[src/rtl/led_pattern_engine_pkg.sv]
// Shared mode encodings, step constants and mode sequencing helper for the
// LED pattern engine.
package led_pattern_engine_pkg;

    typedef enum logic [1:0] {
        MODE_BLINK   = 2'd0,
        MODE_CHASE   = 2'd1,
        MODE_BREATHE = 2'd2,
        MODE_RSVD    = 2'd3
    } mode_e;

    // Ticks per blink toggle (1 Hz at a 100 Hz tick)
    localparam int unsigned BLINK_STEPS = 50;
    // Ticks per chase position
    localparam int unsigned CHASE_STEPS = 10;
    // Duty increment per tick in BREATHE
    localparam int unsigned BREATHE_INC = 4;
    // step counter must hold the longest step period
    localparam int unsigned STEP_W = $clog2(BLINK_STEPS);

    // Mode order followed on each accepted button press
    function automatic mode_e next_mode(input mode_e m);
        case (m)
            MODE_BLINK:   return MODE_CHASE;
            MODE_CHASE:   return MODE_BREATHE;
            default:      return MODE_BLINK;
        endcase
    endfunction

endpackage

[src/rtl/btn_debounce.sv]
// Button conditioning: two-flop synchronizer followed by a tick-sampled
// debouncer. Emits a one-cycle press pulse on a released->pressed change.
module btn_debounce #(
    parameter int unsigned DB_TICKS = 2
) (
    input  logic clk,
    input  logic rst_n,
    input  logic tick_i,
    input  logic btn_n_i,
    output logic press_o
);

    localparam int unsigned DB_W = $clog2(DB_TICKS + 1);

    logic            sync1_q;
    logic            sync2_q;
    logic            db_q;      // debounced level, 1 = released
    logic            db_d;
    logic [DB_W-1:0] db_cnt_q;
    logic [DB_W-1:0] db_cnt_d;
    logic            differ;
    logic            flip;

    // Synchronize the asynchronous button into the clk domain
    always_ff @(posedge clk) begin
        if (!rst_n) begin
            sync1_q <= 1'b1;
            sync2_q <= 1'b1;
        end else begin
            sync1_q <= btn_n_i;
            sync2_q <= sync1_q;
        end
    end

    // Count consecutive mismatching tick samples; flip when the run completes
    always_comb begin
        differ   = (sync2_q != db_q);
        flip     = tick_i && differ && (db_cnt_q == DB_W'(DB_TICKS - 1));
        db_d     = db_q;
        db_cnt_d = db_cnt_q;
        if (tick_i) begin
            if (!differ) begin
                db_cnt_d = '0;
            end else if (flip) begin
                db_cnt_d = '0;
                db_d     = ~db_q;
            end else begin
                db_cnt_d = db_cnt_q + 1'b1;
            end
        end
    end

    // Debounce state registers
    always_ff @(posedge clk) begin
        if (!rst_n) begin
            db_q     <= 1'b1;
            db_cnt_q <= '0;
        end else begin
            db_q     <= db_d;
            db_cnt_q <= db_cnt_d;
        end
    end

    // Press fires in the tick cycle that accepts a released->pressed change
    assign press_o = flip && db_q;

endmodule

[src/rtl/led_pattern_engine.sv]
// LED pattern engine: prescales clk to a step tick, debounces the button,
// cycles BLINK/CHASE/BREATHE on each press and drives active-low LEDs.
module led_pattern_engine
    import led_pattern_engine_pkg::*;
#(
    parameter int unsigned CLK_HZ   = 3125000,
    parameter int unsigned TICK_HZ  = 100,
    parameter int unsigned NUM_LEDS = 6,
    parameter int unsigned DB_TICKS = 2,
    parameter int unsigned PWM_BITS = 8
) (
    input  logic                clk,
    input  logic                rst_n,
    input  logic                btn_n,
    output logic [NUM_LEDS-1:0] led_n,
    output logic [1:0]          mode,
    output logic                tick
);

    localparam int unsigned DIV   = CLK_HZ / TICK_HZ;
    localparam int unsigned PRE_W = (DIV > 1) ? $clog2(DIV) : 1;

    localparam logic [PWM_BITS-1:0] DUTY_STEP = PWM_BITS'(BREATHE_INC);
    localparam logic [PWM_BITS-1:0] DUTY_TOP  = PWM_BITS'((1 << PWM_BITS) - BREATHE_INC);

    logic [PRE_W-1:0]    pre_cnt_q;
    logic [PRE_W-1:0]    pre_cnt_d;
    logic                tick_q;
    logic [PWM_BITS-1:0] pwm_q;
    logic                press;

    mode_e               mode_q;
    mode_e               enter_mode;
    logic                enter;
    logic [STEP_W-1:0]   step_q;
    logic [NUM_LEDS-1:0] pattern_q;
    logic [PWM_BITS-1:0] duty_q;
    logic                dir_up_q;
    logic [NUM_LEDS-1:0] led_n_q;

    // Next prescaler count, wrapping at DIV-1
    always_comb begin
        pre_cnt_d = (pre_cnt_q == PRE_W'(DIV - 1)) ? '0 : pre_cnt_q + 1'b1;
    end

    // Prescaler; tick is registered so it is high while pre_cnt sits at DIV-1
    always_ff @(posedge clk) begin
        if (!rst_n) begin
            pre_cnt_q <= '0;
            tick_q    <= 1'b0;
        end else begin
            pre_cnt_q <= pre_cnt_d;
            tick_q    <= (pre_cnt_d == PRE_W'(DIV - 1));
        end
    end

    // Free-running PWM counter for BREATHE
    always_ff @(posedge clk) begin
        if (!rst_n) begin
            pwm_q <= '0;
        end else begin
            pwm_q <= pwm_q + 1'b1;
        end
    end

    btn_debounce #(
        .DB_TICKS (DB_TICKS)
    ) u_btn_debounce (
        .clk     (clk),
        .rst_n   (rst_n),
        .tick_i  (tick_q),
        .btn_n_i (btn_n),
        .press_o (press)
    );

    // Decide whether this cycle enters a new mode (press, or recovery from 3)
    always_comb begin
        enter      = 1'b0;
        enter_mode = mode_q;
        if (mode_q == MODE_RSVD) begin
            enter      = 1'b1;
            enter_mode = MODE_BLINK;
        end else if (press) begin
            enter      = 1'b1;
            enter_mode = next_mode(mode_q);
        end
    end

    // Mode FSM and per-mode pattern generators; a mode change wins over a tick
    always_ff @(posedge clk) begin
        if (!rst_n) begin
            mode_q    <= MODE_BLINK;
            step_q    <= '0;
            pattern_q <= '0;
            duty_q    <= '0;
            dir_up_q  <= 1'b1;
        end else if (enter) begin
            mode_q    <= enter_mode;
            step_q    <= '0;
            pattern_q <= (enter_mode == MODE_CHASE) ? NUM_LEDS'(1) : '0;
            duty_q    <= '0;
            dir_up_q  <= 1'b1;
        end else if (tick_q) begin
            case (mode_q)
                MODE_BLINK: begin
                    if (step_q == STEP_W'(BLINK_STEPS - 1)) begin
                        step_q    <= '0;
                        pattern_q <= ~pattern_q;
                    end else begin
                        step_q <= step_q + 1'b1;
                    end
                end
                MODE_CHASE: begin
                    if (step_q == STEP_W'(CHASE_STEPS - 1)) begin
                        step_q    <= '0;
                        pattern_q <= {pattern_q[NUM_LEDS-2:0], pattern_q[NUM_LEDS-1]};
                    end else begin
                        step_q <= step_q + 1'b1;
                    end
                end
                MODE_BREATHE: begin
                    step_q <= (step_q == STEP_W'(BLINK_STEPS - 1)) ? '0 : step_q + 1'b1;
                    // dir turns as the endpoint is reached so each endpoint lasts one tick
                    if (dir_up_q) begin
                        duty_q <= duty_q + DUTY_STEP;
                        if ((duty_q + DUTY_STEP) == DUTY_TOP) begin
                            dir_up_q <= 1'b0;
                        end
                    end else begin
                        duty_q <= duty_q - DUTY_STEP;
                        if ((duty_q - DUTY_STEP) == '0) begin
                            dir_up_q <= 1'b1;
                        end
                    end
                end
                default: ;
            endcase
        end
    end

    // Registered active-low LED drive, one cycle behind pattern/duty
    always_ff @(posedge clk) begin
        if (!rst_n) begin
            led_n_q <= '1;
        end else if (mode_q == MODE_BREATHE) begin
            led_n_q <= {NUM_LEDS{~(pwm_q < duty_q)}};
        end else begin
            led_n_q <= ~pattern_q;
        end
    end

    assign led_n = led_n_q;
    assign mode  = mode_q;
    assign tick  = tick_q;

endmodule

[config.mk]
export PLATFORM = ihp-sg13g2
export DESIGN_NAME = led_pattern_engine
export DESIGN_NICKNAME = d
export VERILOG_FILES = /design/src/rtl/led_pattern_engine_pkg.sv /design/src/rtl/btn_debounce.sv /design/src/rtl/led_pattern_engine.sv
export SDC_FILE = /design/constraint.sdc
export NUM_CORES = 1
export LEC_CHECK = 0
export BUFFER_PORTS_ARGS = -buffer_cell sg13g2_buf_4
export CAP_MARGIN = 10
export CELL_PAD_IN_SITES_DETAIL_PLACEMENT = 1
export CELL_PAD_IN_SITES_GLOBAL_PLACEMENT = 2
export CORE_MARGIN = 20
export CORE_UTILIZATION = 30
export CTS_CLUSTER_DIAMETER = 60
export DETAILED_ROUTE_END_ITERATION = 8
export GPL_TIMING_DRIVEN = 0
export PLACE_DENSITY = 0.76
export SYNTH_ARGS = -nofsm -noshare
export SYNTH_HDL_FRONTEND = slang
export SYNTH_SLANG_ARGS = --single-unit
[constraint.sdc]
create_clock -name clk -period 1.2 [get_ports clk]
set_input_delay 0.24 -clock clk [delete_from_list [all_inputs] [get_ports clk]]
set_output_delay 0.24 -clock clk [all_outputs]
set_load 0.005 [all_outputs]
# After elaboration in Yosys (flattened, before gate mapping)

Cells that the tools add are included.

Reduce and logical (&&, ||, !) cells: 14
Div/mod/pow operators: 0
Muxes and demuxes: 22
$add $sub $neg: 6
Bitwise logic cells: 4
Shift-type cells: 0
$mul: 0
Equal/unequal tests: 13
$lt $le $gt $ge: 1

Operators with widths:

| kind                    | number |
|---|---|
| $mux W6                 | 7 |
| $eq A15 B15 Y1 const B  | 2 |
| $pmux W6 S2             | 2 |
| $add A15 B1 Y15 const B | 1 |
| $mux W15                | 1 |
| $add A8 B1 Y8 const B   | 1 |
| $add A8 B3 Y8 const B   | 1 |
| $eq A8 B8 Y1 const B    | 1 |
| $logic_not A8 Y1        | 1 |
| $lt A8 B8 Y1            | 1 |
| $mux W2                 | 4 |
| $mux W8                 | 1 |
| $sub A8 B3 Y8 const B   | 1 |
| $add A6 B1 Y6 const B   | 1 |
| $eq A2 B1 Y1 const B    | 3 |
| $eq A6 B4 Y1 const B    | 1 |
| $eq A6 B6 Y1 const B    | 1 |
| $mux W1                 | 6 |
| $ne A3 B3 Y1 const B    | 2 |
| $not A6 Y6              | 1 |
| $eq A2 B2 Y1 const B    | 2 |
| $pmux W2 S2             | 1 |
| $reduce_and A2 Y1       | 2 |
| $reduce_and A4 Y1       | 1 |
| 9 further kinds         | 15 |

Bits in writable memories: 0
Output and inout port bits: 9
Memories: 0
Bits in registers: 58
ROM bits: 0
Bits in latches: 0

# Longest topological paths before layout

Gate-level depths: netlist (run 1).

Depth in word-level cells: 9
Gate-level depth with buffers: 7

# By module

A second synthesis (run 1) with hierarchy kept.

Cell total of the unflattened synthesis: 310
Area, all modules: 5317.9 sq um

Modules (own cells, without submodules):

| module             | times used | cells an instance | area each (sq um) |
|---|---|---|---|
| led_pattern_engine | 1          | 289               | 4900.6 |
| btn_debounce       | 1          | 21                | 417.3 |

# Worst setup path before layout (run 1)

No wires, ideal clock.

Path kind: register to register
Start point: register pre_cnt_q[0]
End point: register tick_q, in the netlist tick
Clock period less this slack: 1.132 ns
Path buffers: 0
Arrival: 1.012 ns
Library setup time: 0.120 ns
Cell stages (with the launch flop): 6
Setup slack: 0.068 ns
Data required time: 1.080 ns
Cell sequence: dfrbpq_1 -> nand4_1 -> nor3_2 -> nand3_1 -> a21oi_2 -> and4_1

Word-level cells in the longest chain between the ends: 3

RTL lines:

| element                                           | line                     | text |
|---|---|---|
| start: declaration                                | led_pattern_engine.sv:26 | `logic [PRE_W-1:0] pre_cnt_q;` |
| start signal: assignment                          | led_pattern_engine.sv:52 | `pre_cnt_q <= pre_cnt_d;` |
| $add A15 B1 Y15 or $eq A15 B15 Y1 (tied branches) | led_pattern_engine.sv:43 | `pre_cnt_d = (pre_cnt_q == PRE_W'(DIV - 1)) ? '0 : pre_cnt_q + 1'b1;` |
| $mux W15 (*)                                      | led_pattern_engine.sv:43 |  |
| $eq A15 B15 Y1 (*)                                | led_pattern_engine.sv:53 | `tick_q <= (pre_cnt_d == PRE_W'(DIV - 1));` |
| end signal: assignment                            | led_pattern_engine.sv:53 |  |
| end: declaration                                  | led_pattern_engine.sv:28 | `logic tick_q;` |

Mark *: on every way between the ends. The rest lies on a longest branch, timed or not.
A chain may end at the register's enable or synchronous reset.

# Final worst setup path (run 1)

Start point: register step_q[5]
End point: register pattern_q[5]

Word-level cells in the longest chain between the ends: 3

RTL lines:

| element                                      | line                                                 | text |
|---|---|---|
| start: declaration                           | led_pattern_engine.sv:35                             | `logic [STEP_W-1:0] step_q;` |
| start signal: assignment                     | led_pattern_engine.sv:110                            | `step_q <= step_q + 1'b1;` |
| start signal: assignment                     | led_pattern_engine.sv:118                            | `step_q <= step_q + 1'b1;` |
| start signal: assignment                     | led_pattern_engine.sv:122                            | `step_q <= (step_q == STEP_W'(BLINK_STEPS - 1)) ? '0 : step_q + 1'b1;` |
| $eq A6 B4 Y1 or $eq A6 B6 Y1 (tied branches) | led_pattern_engine.sv:114, led_pattern_engine.sv:106 |  |
| $ne A3 B3 Y1 (no line)                       | --                                                   |  |
| $reduce_and A4 Y1 (no line) (*)              | --                                                   |  |
| end signal: assignment                       | led_pattern_engine.sv:100                            | `pattern_q <= (enter_mode == MODE_CHASE) ? NUM_LEDS'(1) : '0;` |
| end signal: assignment                       | led_pattern_engine.sv:108                            | `pattern_q <= ~pattern_q;` |
| end signal: assignment                       | led_pattern_engine.sv:116                            | `pattern_q <= {pattern_q[NUM_LEDS-2:0], pattern_q[NUM_LEDS-1]};` |
| end: declaration                             | led_pattern_engine.sv:36                             | `logic [NUM_LEDS-1:0] pattern_q;` |

Marks and branches as above.

==> impl_summary.md, run 1 <==
Floorplanning
The floorplan has 34 rows. The die is approximately 170 um wide. In this run the count of I/O pins placed on the die edge is 12. The core outline area is approximately 17000 sq um. The flow inserted 0 tap cells. The area of the die is 29700 sq um. The initial standard-cell utilization of the core is between 30% and 40%. The height of the chip is roughly 170 um.

Detailed routing
The total routed wirelength is 8970 um. Dividing the detail-routed wire length by the instance count gives 20.8 um. The mean number of vias per cell is about 5.4.

The remaining design rule violation count is 0. In this run the remaining antenna-violating nets after routing total 0. The number of DRC markers in iteration 0 is 55.

The first detailed-routing pass took 4 iterations. The routed layout has 2312 vias.

Logic synthesis
The count of unique library cells instantiated by Yosys is 31. The dominant cell type by area after synthesis is dfrbpq_1. The count of warnings emitted by yosys is 1. After Yosys synthesis, XOR and XNOR cells account for 9.11% of the synthesized area. The combinational family with the most area after synthesis is simple AND/OR/NAND/NOR gates. Ranked by total cell area, the synthesized netlist is headed by dfrbpq_1 (52%), nor2_1 (7.2%), xnor2_1 (5.2%), xor2_1 (3.9%), nand3_1 (3.3%). Measured against the total synthesized area, the mux share comes to ~1.7%. The top cell type by area accounts for between 50% and 60% of the synthesized area. Counting flops and latches in the post-synthesis netlist gives 56. The sequential share of the synthesized area is approximately 52%. The synthesized-area fraction occupied by ao, oa, aoi and oai cells is 8.00%. The post-synthesis area per instance is 16.8 sq um.

Sorting the synthesized cells by how often they occur yields dfrbpq_1 (56), nor2_1 (52), nand3_1 (19), xnor2_1 (19), nand2_1 (18). The most used standard cell by instance count after synthesis is dfrbpq_1. The synthesized netlist devotes 26.4% of its cell area to simple gates. The post-synthesis instance total is 313. The most common flop cell mapped by yosys is dfrbpq_1.

The synthesized cell area is 5260 sq um.

Setup path
The maximum single-stage delay on the critical path is 0.25 ns. The slowest cell on the critical path is dfrbpq_1. STA puts the critical path data arrival time at 1.23 ns. STA classifies the critical path endpoint as a register.

The setup path with the least slack is of type register to register. The required time at the worst-slack endpoint is 1.30 ns. The maximum net fanout on the critical path is 8. The startpoint type of the worst setup path is a register. Traced cell by cell, the critical path runs through nor2b_1 -> a22oi_1 -> nor2_2 -> buf_2 -> buf_4 -> o21ai_1 -> a221oi_1.

Timing
After layout, the worst path uses 94.4% of the clock period. Setup violations remaining at the end of the flow were counted as 0. Subtracting the final worst setup slack from the clock period gives 1.13 ns.

Timing would allow up to 882 MHz. The number of pins with negative max-slew slack in the final report is 0. In this run the tightest slew margin relative to its limit is 90.9%. On the final layout, the worst clock skew is 0.0110 ns. The count of endpoints failing hold in the final timing report was 0. The max-fanout violation count is 0.

The worst hold-check slack is 0.161 ns. Setup repair after global routing could not meet its margin everywhere. At the pin with the least slew margin, the transition time is 0.227 ns.

Clock network
The sink count of the clock tree is 56. The TritonCTS clock tree is done. Buffers inserted during clock tree synthesis total 9. The deepest clock path buffer count is 2. Buffers inserted to repair hold after CTS numbered 0. The clock root buffer master is buf_4. Clock latency on the worst-skew pair, taken at its later pin, is 0.24 ns. After clock tree synthesis, the clock-pin slew on the worst setup and hold paths is ~0.05 ns. The deepest level of the CTS H-tree is 3.

Layout
The number of nets in the finished design is 436. From synthesis to final layout, the design area changed by 21.4%. The repair_antennas step left the layout with diodes totalling 0. Of the cells placed in the final design, the portion with a size suffix greater than 1 is 12.3%.

Cells fill 37.6% of the core in the end.

Power
For this design the static power due to leakage is 640 nW. The part of the power in combinational logic is 2.6%. The net load switching power is 0.000471 W. In this run, flip-flops and latches consume 76.5% of the power. The maximum resistive drop on vdd is 0.0102 V. Of the total power, the share spent switching nets is 14.4%. The internal portion of the total power is 0.00280 W. The clock network burns 20.8% of the power. In this run the power density over the cells is 513 nW/um^2.

Global routing
The first global-routing pass estimated 14200 um of wire. The total routing usage reported by global routing is 4.20%. The number of antenna violations at the first check in global routing is 0. The number of global-route vias before repair is approximately 2400. The total congestion overflow is 0.

The pin count of the biggest net entering global routing is 9.

Outcome
The run finished with clean final reports.

Placement
At the end of routability-driven placement, the weighted congestion stood at between 0.4 and 0.5. The number of I/O port buffers is 11. The half-perimeter wire length after detailed placement is around 6400 um.

Run
The number of maximum-capacitance constraint violations is 0.

Hold path
The kind of path behind the tightest hold check is primary input to register.
[worst paths after layout]
kind                     startpoint                     end  slack (ns)  cells past startpoint
min reg2reg  u_btn_debounce.sync1_q  u_btn_debounce.sync2_q        0.28                      1
max reg2reg               step_q[5]            pattern_q[5]        0.07                      7
min                           btn_n  u_btn_debounce.sync1_q        0.16                      2
max                       step_q[5]            pattern_q[5]        0.07                      7
[worst max-delay path, delay by kind of cell (launching register included)]
kind,cells,cell delay [ns]
AO/OA/AOI/OAI,3,0.30
flip-flops,1,0.25
AND/OR/NAND/NOR,2,0.22
buffers and inverters,2,0.21
[sequential cells by signal, summed over array words and instances, names as in the netlist, 2 cells and up]
register	count
led_n	6
pwm_q	8
pre_cnt_q	15
u_btn_debounce.db_cnt_q	2
duty_q	6
pattern_q	6
step_q	6
mode	2
[layout by cell type, fill, tap and decap left out, types with 10 or more instances in the layout]
| cell | instances |
|---|---|
| nand3_1 | 19 |
| buf_1 | 44 |
| nor2b_1 | 10 |
| buf_4 | 23 |
| nand2b_1 | 12 |
| a21oi_1 | 13 |
| inv_1 | 10 |
| o21ai_1 | 13 |
| dfrbpq_2 | 11 |
| nand2_1 | 17 |
| tiehi | 56 |
| xnor2_1 | 19 |
| dfrbpq_1 | 45 |
| nor2_1 | 50 |
| xor2_1 | 14 |
[routing by layer]
metal	part of all wire, %	wire (um)	track usage (%)	vias to the layer above
Metal1	-	-	-	1289
Metal2	57	5090	10.8	1001
Metal3	42	3730	6.46	22
Metal4	1.5	138	0.0622	0
Metal5	0	0	0	-
[power groups by stage]
stage | Clock (W) | Sequential (W) | Combinational, W
after CTS | 0.000723 | 0.00250 | 0.0000759
after floorplan | 0 | 0.00254 | 0.0000497
after global placement | 0 | 0.00254 | 0.0000653
after detailed placement | 0 | 0.00254 | 0.0000707
final | 0.000682 | 0.00250 | 0.0000858
after global routing | 0.000778 | 0.00250 | 0.000100
[per-stage QoR]
stage          power [W]  setup TNS [ns]  instance area, sq um  worst slack, ns  std cells
6_report         0.00327               0                  6380           0.0668        431
5_1_grt          0.00338         -0.0928                  6380          -0.0500        431
4_1_cts          0.00330               0                  6200         0.000953        413
3_5_place_dp     0.00261           -5.54                  5880           -0.421        388
3_3_place_gp     0.00260           -2.96                  5820           -0.253        379
2_1_floorplan    0.00259               0                  5660           0.0676        368
[cells by family after synthesis]
logic type                count (synthesis)
AOI/OAI and AO/OA                        41
xor gates and xnor gates                 33
buffers and inverters                    20
DFF                                      56
muxes                                     5
other                                     1
and+or+nand+nor                         157
[what timing repair did]
action | 4_1_cts | 5_1_grt
resized for setup | 16 | 18
pin swaps | 9 | 11
setup buffers | 16 | 20
setup endpoints to repair | 31 | 26
[layout make-up]
cell class | instances | area, sq um
Inverter | 10 | 54.4
Fill cell | 1234 | 10600
Multi-Input combinational cell | 236 | 2420
Tie cell | 56 | 406
Sequential cell | 56 | 2760
Timing Repair Buffer | 55 | 530
Clock buffer | 9 | 131
Buffer | 9 | 76.2
(Power assumes the default switching activity.)
==> inputs of run 2 (changes only) <==
--- a/config.mk
+++ b/config.mk
@@ -9,12 +9,12 @@
 export CAP_MARGIN = 10
 export CELL_PAD_IN_SITES_DETAIL_PLACEMENT = 1
 export CELL_PAD_IN_SITES_GLOBAL_PLACEMENT = 2
-export CORE_MARGIN = 20
+export CORE_MARGIN = 25
 export CORE_UTILIZATION = 30
 export CTS_CLUSTER_DIAMETER = 60
 export DETAILED_ROUTE_END_ITERATION = 8
 export GPL_TIMING_DRIVEN = 0
-export PLACE_DENSITY = 0.76
+export PLACE_DENSITY_LB_ADDON = 0.2
 export SYNTH_ARGS = -nofsm -noshare
 export SYNTH_HDL_FRONTEND = slang
 export SYNTH_SLANG_ARGS = --single-unit
==> run 2 against run 1 <==
Flip-flop and latch count unchanged; clock skew fell by 0.0049 ns; worst setup slack got worse by 0.027 ns; critical path depth up 2; routed wire length increased by 4.3%; power down 0.19%; largest cell class unchanged; largest power group unchanged; highest routed layer unchanged.
==> impl_summary.md, run 2 (same netlist as run 1, synthesis figures left out) <==
Timing
The setup TNS is 0 ns (unchanged). The achievable frequency is 862 MHz (-2.3%). The share of the cycle needed by the critical path after routing is 96.7% (+2.2 points). The post-route minimum period is 1.16 ns (+0.0267 ns). The count of endpoints failing hold in the final timing report is 0 (unchanged).

The worst clock skew is 0.00610 ns (-0.00493 ns). The number of pins with negative max-slew slack in the final report is 0 (unchanged). Setup repair after global routing could not meet its margin everywhere. The headroom to the max-slew limit is 92.3% (+1.4 points).

The worst hold-check slack is 0.163 ns (+0.00146 ns). The setup-violating endpoint count in the final report came to 0 (unchanged). The max-fanout violation count came to 0 (unchanged). The transition time of the tightest slew-check pin was 0.192 ns (-0.0348 ns).

Global routing
The number of antenna violations at the first check in global routing is 0 (unchanged). The fraction of Metal3 tracks used by global routing was 6.22% (-0.24 points). The number of global-route vias before repair is 2456 (+2.3%). The total congestion overflow came to 0 (unchanged). The pin count of the biggest net entering global routing is 9 (unchanged). The most heavily used metal layer in global routing is Metal2. The total routing usage reported by global routing was 3.90% (-0.30 points).

The global routing usage on Metal4 came to 0% (-0.062 points). The global-route track usage on Metal2 was 9.75% (-1.0 points). The global-route wire length before repair is 15200 um (+7.1%).

Setup path
The endpoint of the worst-slack reg-to-reg timing path is pattern_q[5]. The class of the most critical setup path is register to register. The count of cells along the worst register-to-register path is 9 (+2).

The internal reg-to-reg setup slack is 0.04 ns (-0.03 ns). The startpoint identified for the worst register-to-register timing path is tick. The maximum net fanout on the critical path was 8 (unchanged). The required time at the worst-slack endpoint is 1.29 ns (about the same). The startpoint type of the worst setup path is a register. The arrival time at the worst endpoint is 1.25 ns (+0.02 ns). The sort of element at the end of the critical path is a register.

Floorplanning
The height of the chip came to 182 um (+5.8%). The initial standard-cell utilization of the core is 31.1% (+0.11 points). The number of ports placed on the die boundary was 12 (unchanged). The number of well taps is 0 (unchanged). The area of the die is 33300 sq um (+12%). The chip width was 182 um (+5.8%). The core outline area came to 16900 sq um (-0.36%).

The number of placement rows was 34 (unchanged).

Clock network
The number of clock buffers inserted by TritonCTS is 9 (unchanged). The post-cts hold buffer count is 0 (unchanged). The sink count of the clock tree was 56 (unchanged).

The deepest clock path buffer count came to 2 (unchanged). TritonCTS built the clock tree. The cell sitting at the root of the clock tree is a buf_4. The register clock-pin slew on the reported worst setup and hold paths came to 0.05 ns (about the same).

The clock latency of the later-clocked register in the worst-skew pair came to 0.23 ns (about the same). The deepest level of the CTS H-tree is 3 (unchanged).

Hold path
In this run the worst hold path is classified as primary input to register. The worst hold path begins at btn_n. The hold-critical path endpoint is u_btn_debounce.sync1_q. The number of cells on the worst hold path is 2 (unchanged).

Detailed routing
The routed length per instance is 22.1 um (+6.1%). The remaining design rule violation count is 0 (unchanged). The mean number of vias per cell came to 5.38 (+0.38%). The total via count after detailed routing is 2283 (-1.3%).

The number of routed nets with antenna violations is 0 (unchanged). The number of DRC markers in iteration 0 is 104 (+89%). The total routed wirelength is 9360 um (+4.3%). The first-pass iteration count of the detailed router was 4 (unchanged).

Layout
The flip-flop count of the largest register, all copies and words added came to 15 (unchanged). The area of the multi-input gates is 2440 sq um (+0.90%). The final cell count without fillers is 424 (-1.6%). The number of nets in the finished design was 429 (-1.6%). The number of antenna repair diodes is 0 (unchanged). Counting flops per register, the top entry is pre_cnt_q. The final core utilization came to 37.8% (+0.23 points).

The total of fill cells in the finished design came to 1208 (-2.1%). The top cell types in the final layout, fill and taps aside, are tiehi (56), nor2_1 (50), dfrbpq_1 (46). The most common cell after layout, fill and taps aside is tiehi. The share of post-route cells with drive strength above 1 is 14.9% (+2.6 points). The sequential cell area in the final layout is 2760 sq um (about the same). The area growth from synthesis to layout is 21.7%. The largest registers in the layout are pre_cnt_q (15), pwm_q (8).

Run
The number of maximum-capacitance constraint violations is 0 (unchanged).

Outcome
The run finished with clean final reports.

Placement
The half-perimeter wire length after detailed placement is 6640 um (+4.4%). The number of I/O port buffers is 11 (unchanged). The final estimated routing congestion in global placement is 0.484 (+6.8%). The number of placed instances, taps included is 388 (unchanged).

Power
The leakage dissipation is 641 nW (+0.16%). The overall power of the completed layout is 0.00327 W (-0.19%). The power per unit of standard cell area is 510 nW/um^2 (-0.44%).

The maximum resistive drop on vdd was 0.00457 V (-55%).
[run 2: report_power, final]
part / internal, W / total, W / switching (W)
clock: 0.000278 / 0.000679 / 0.000400
sequential: 0.00249 / 0.00251 / 0.0000136
combinational: 0.0000298 / 0.0000814 / 0.0000516
[run 2: stage by stage]
step | instance area [sq um] | setup WS (ns)
floorplan | 5660 | 0.0676
global placement | 5820 | -0.323
detailed placement | 5880 | -0.535
CTS | 6230 | 0.0152
global route | 6400 | -0.0340
finish | 6400 | 0.0400
[run 2: layout make-up]
class,instances,area share [%]
sequential,56,43.2
timing repair buffer,48,8.28
tie,56,6.35
buffer,9,1.13
multi-input combinational,236,38.2
inverter,10,0.851
clock buffer,9,2.04
[run 2: timing repair]
action,in CTS,in global routing
setup endpoints to repair,31,26
pin swaps,9,13
resized for setup,19,24
setup buffers,19,9
[run 2: worst max path at each step]
stage / slack (ns) / start / to
2_1_floorplan: 0.07 / pre_cnt_q[0] / tick
3_3_place_gp: -0.32 / tick / duty_q[2]
3_5_place_dp: -0.53 / tick / duty_q[2]
6_report: 0.04 / tick / pattern_q[5]
4_1_cts: 0.02 / tick / pattern_q[5]
5_1_grt: -0.03 / tick / pattern_q[5]
[run 2: worst max-delay path: stages, from the launching register on]
cell	delay [ns]
dfrbpq_2	0.21
buf_8	0.07
and2_2	0.09
nand3b_1	0.10
buf_2	0.10
nor2_2	0.06
buf_2	0.10
buf_8	0.08
o21ai_1	0.05
a221oi_1	0.14
[run 2: routing by layer]
layer	routed length (um)	vias up
Metal1	-	1278
Metal2	5260	994
Metal3	3990	11
Metal4	110	0
Metal5	0	-
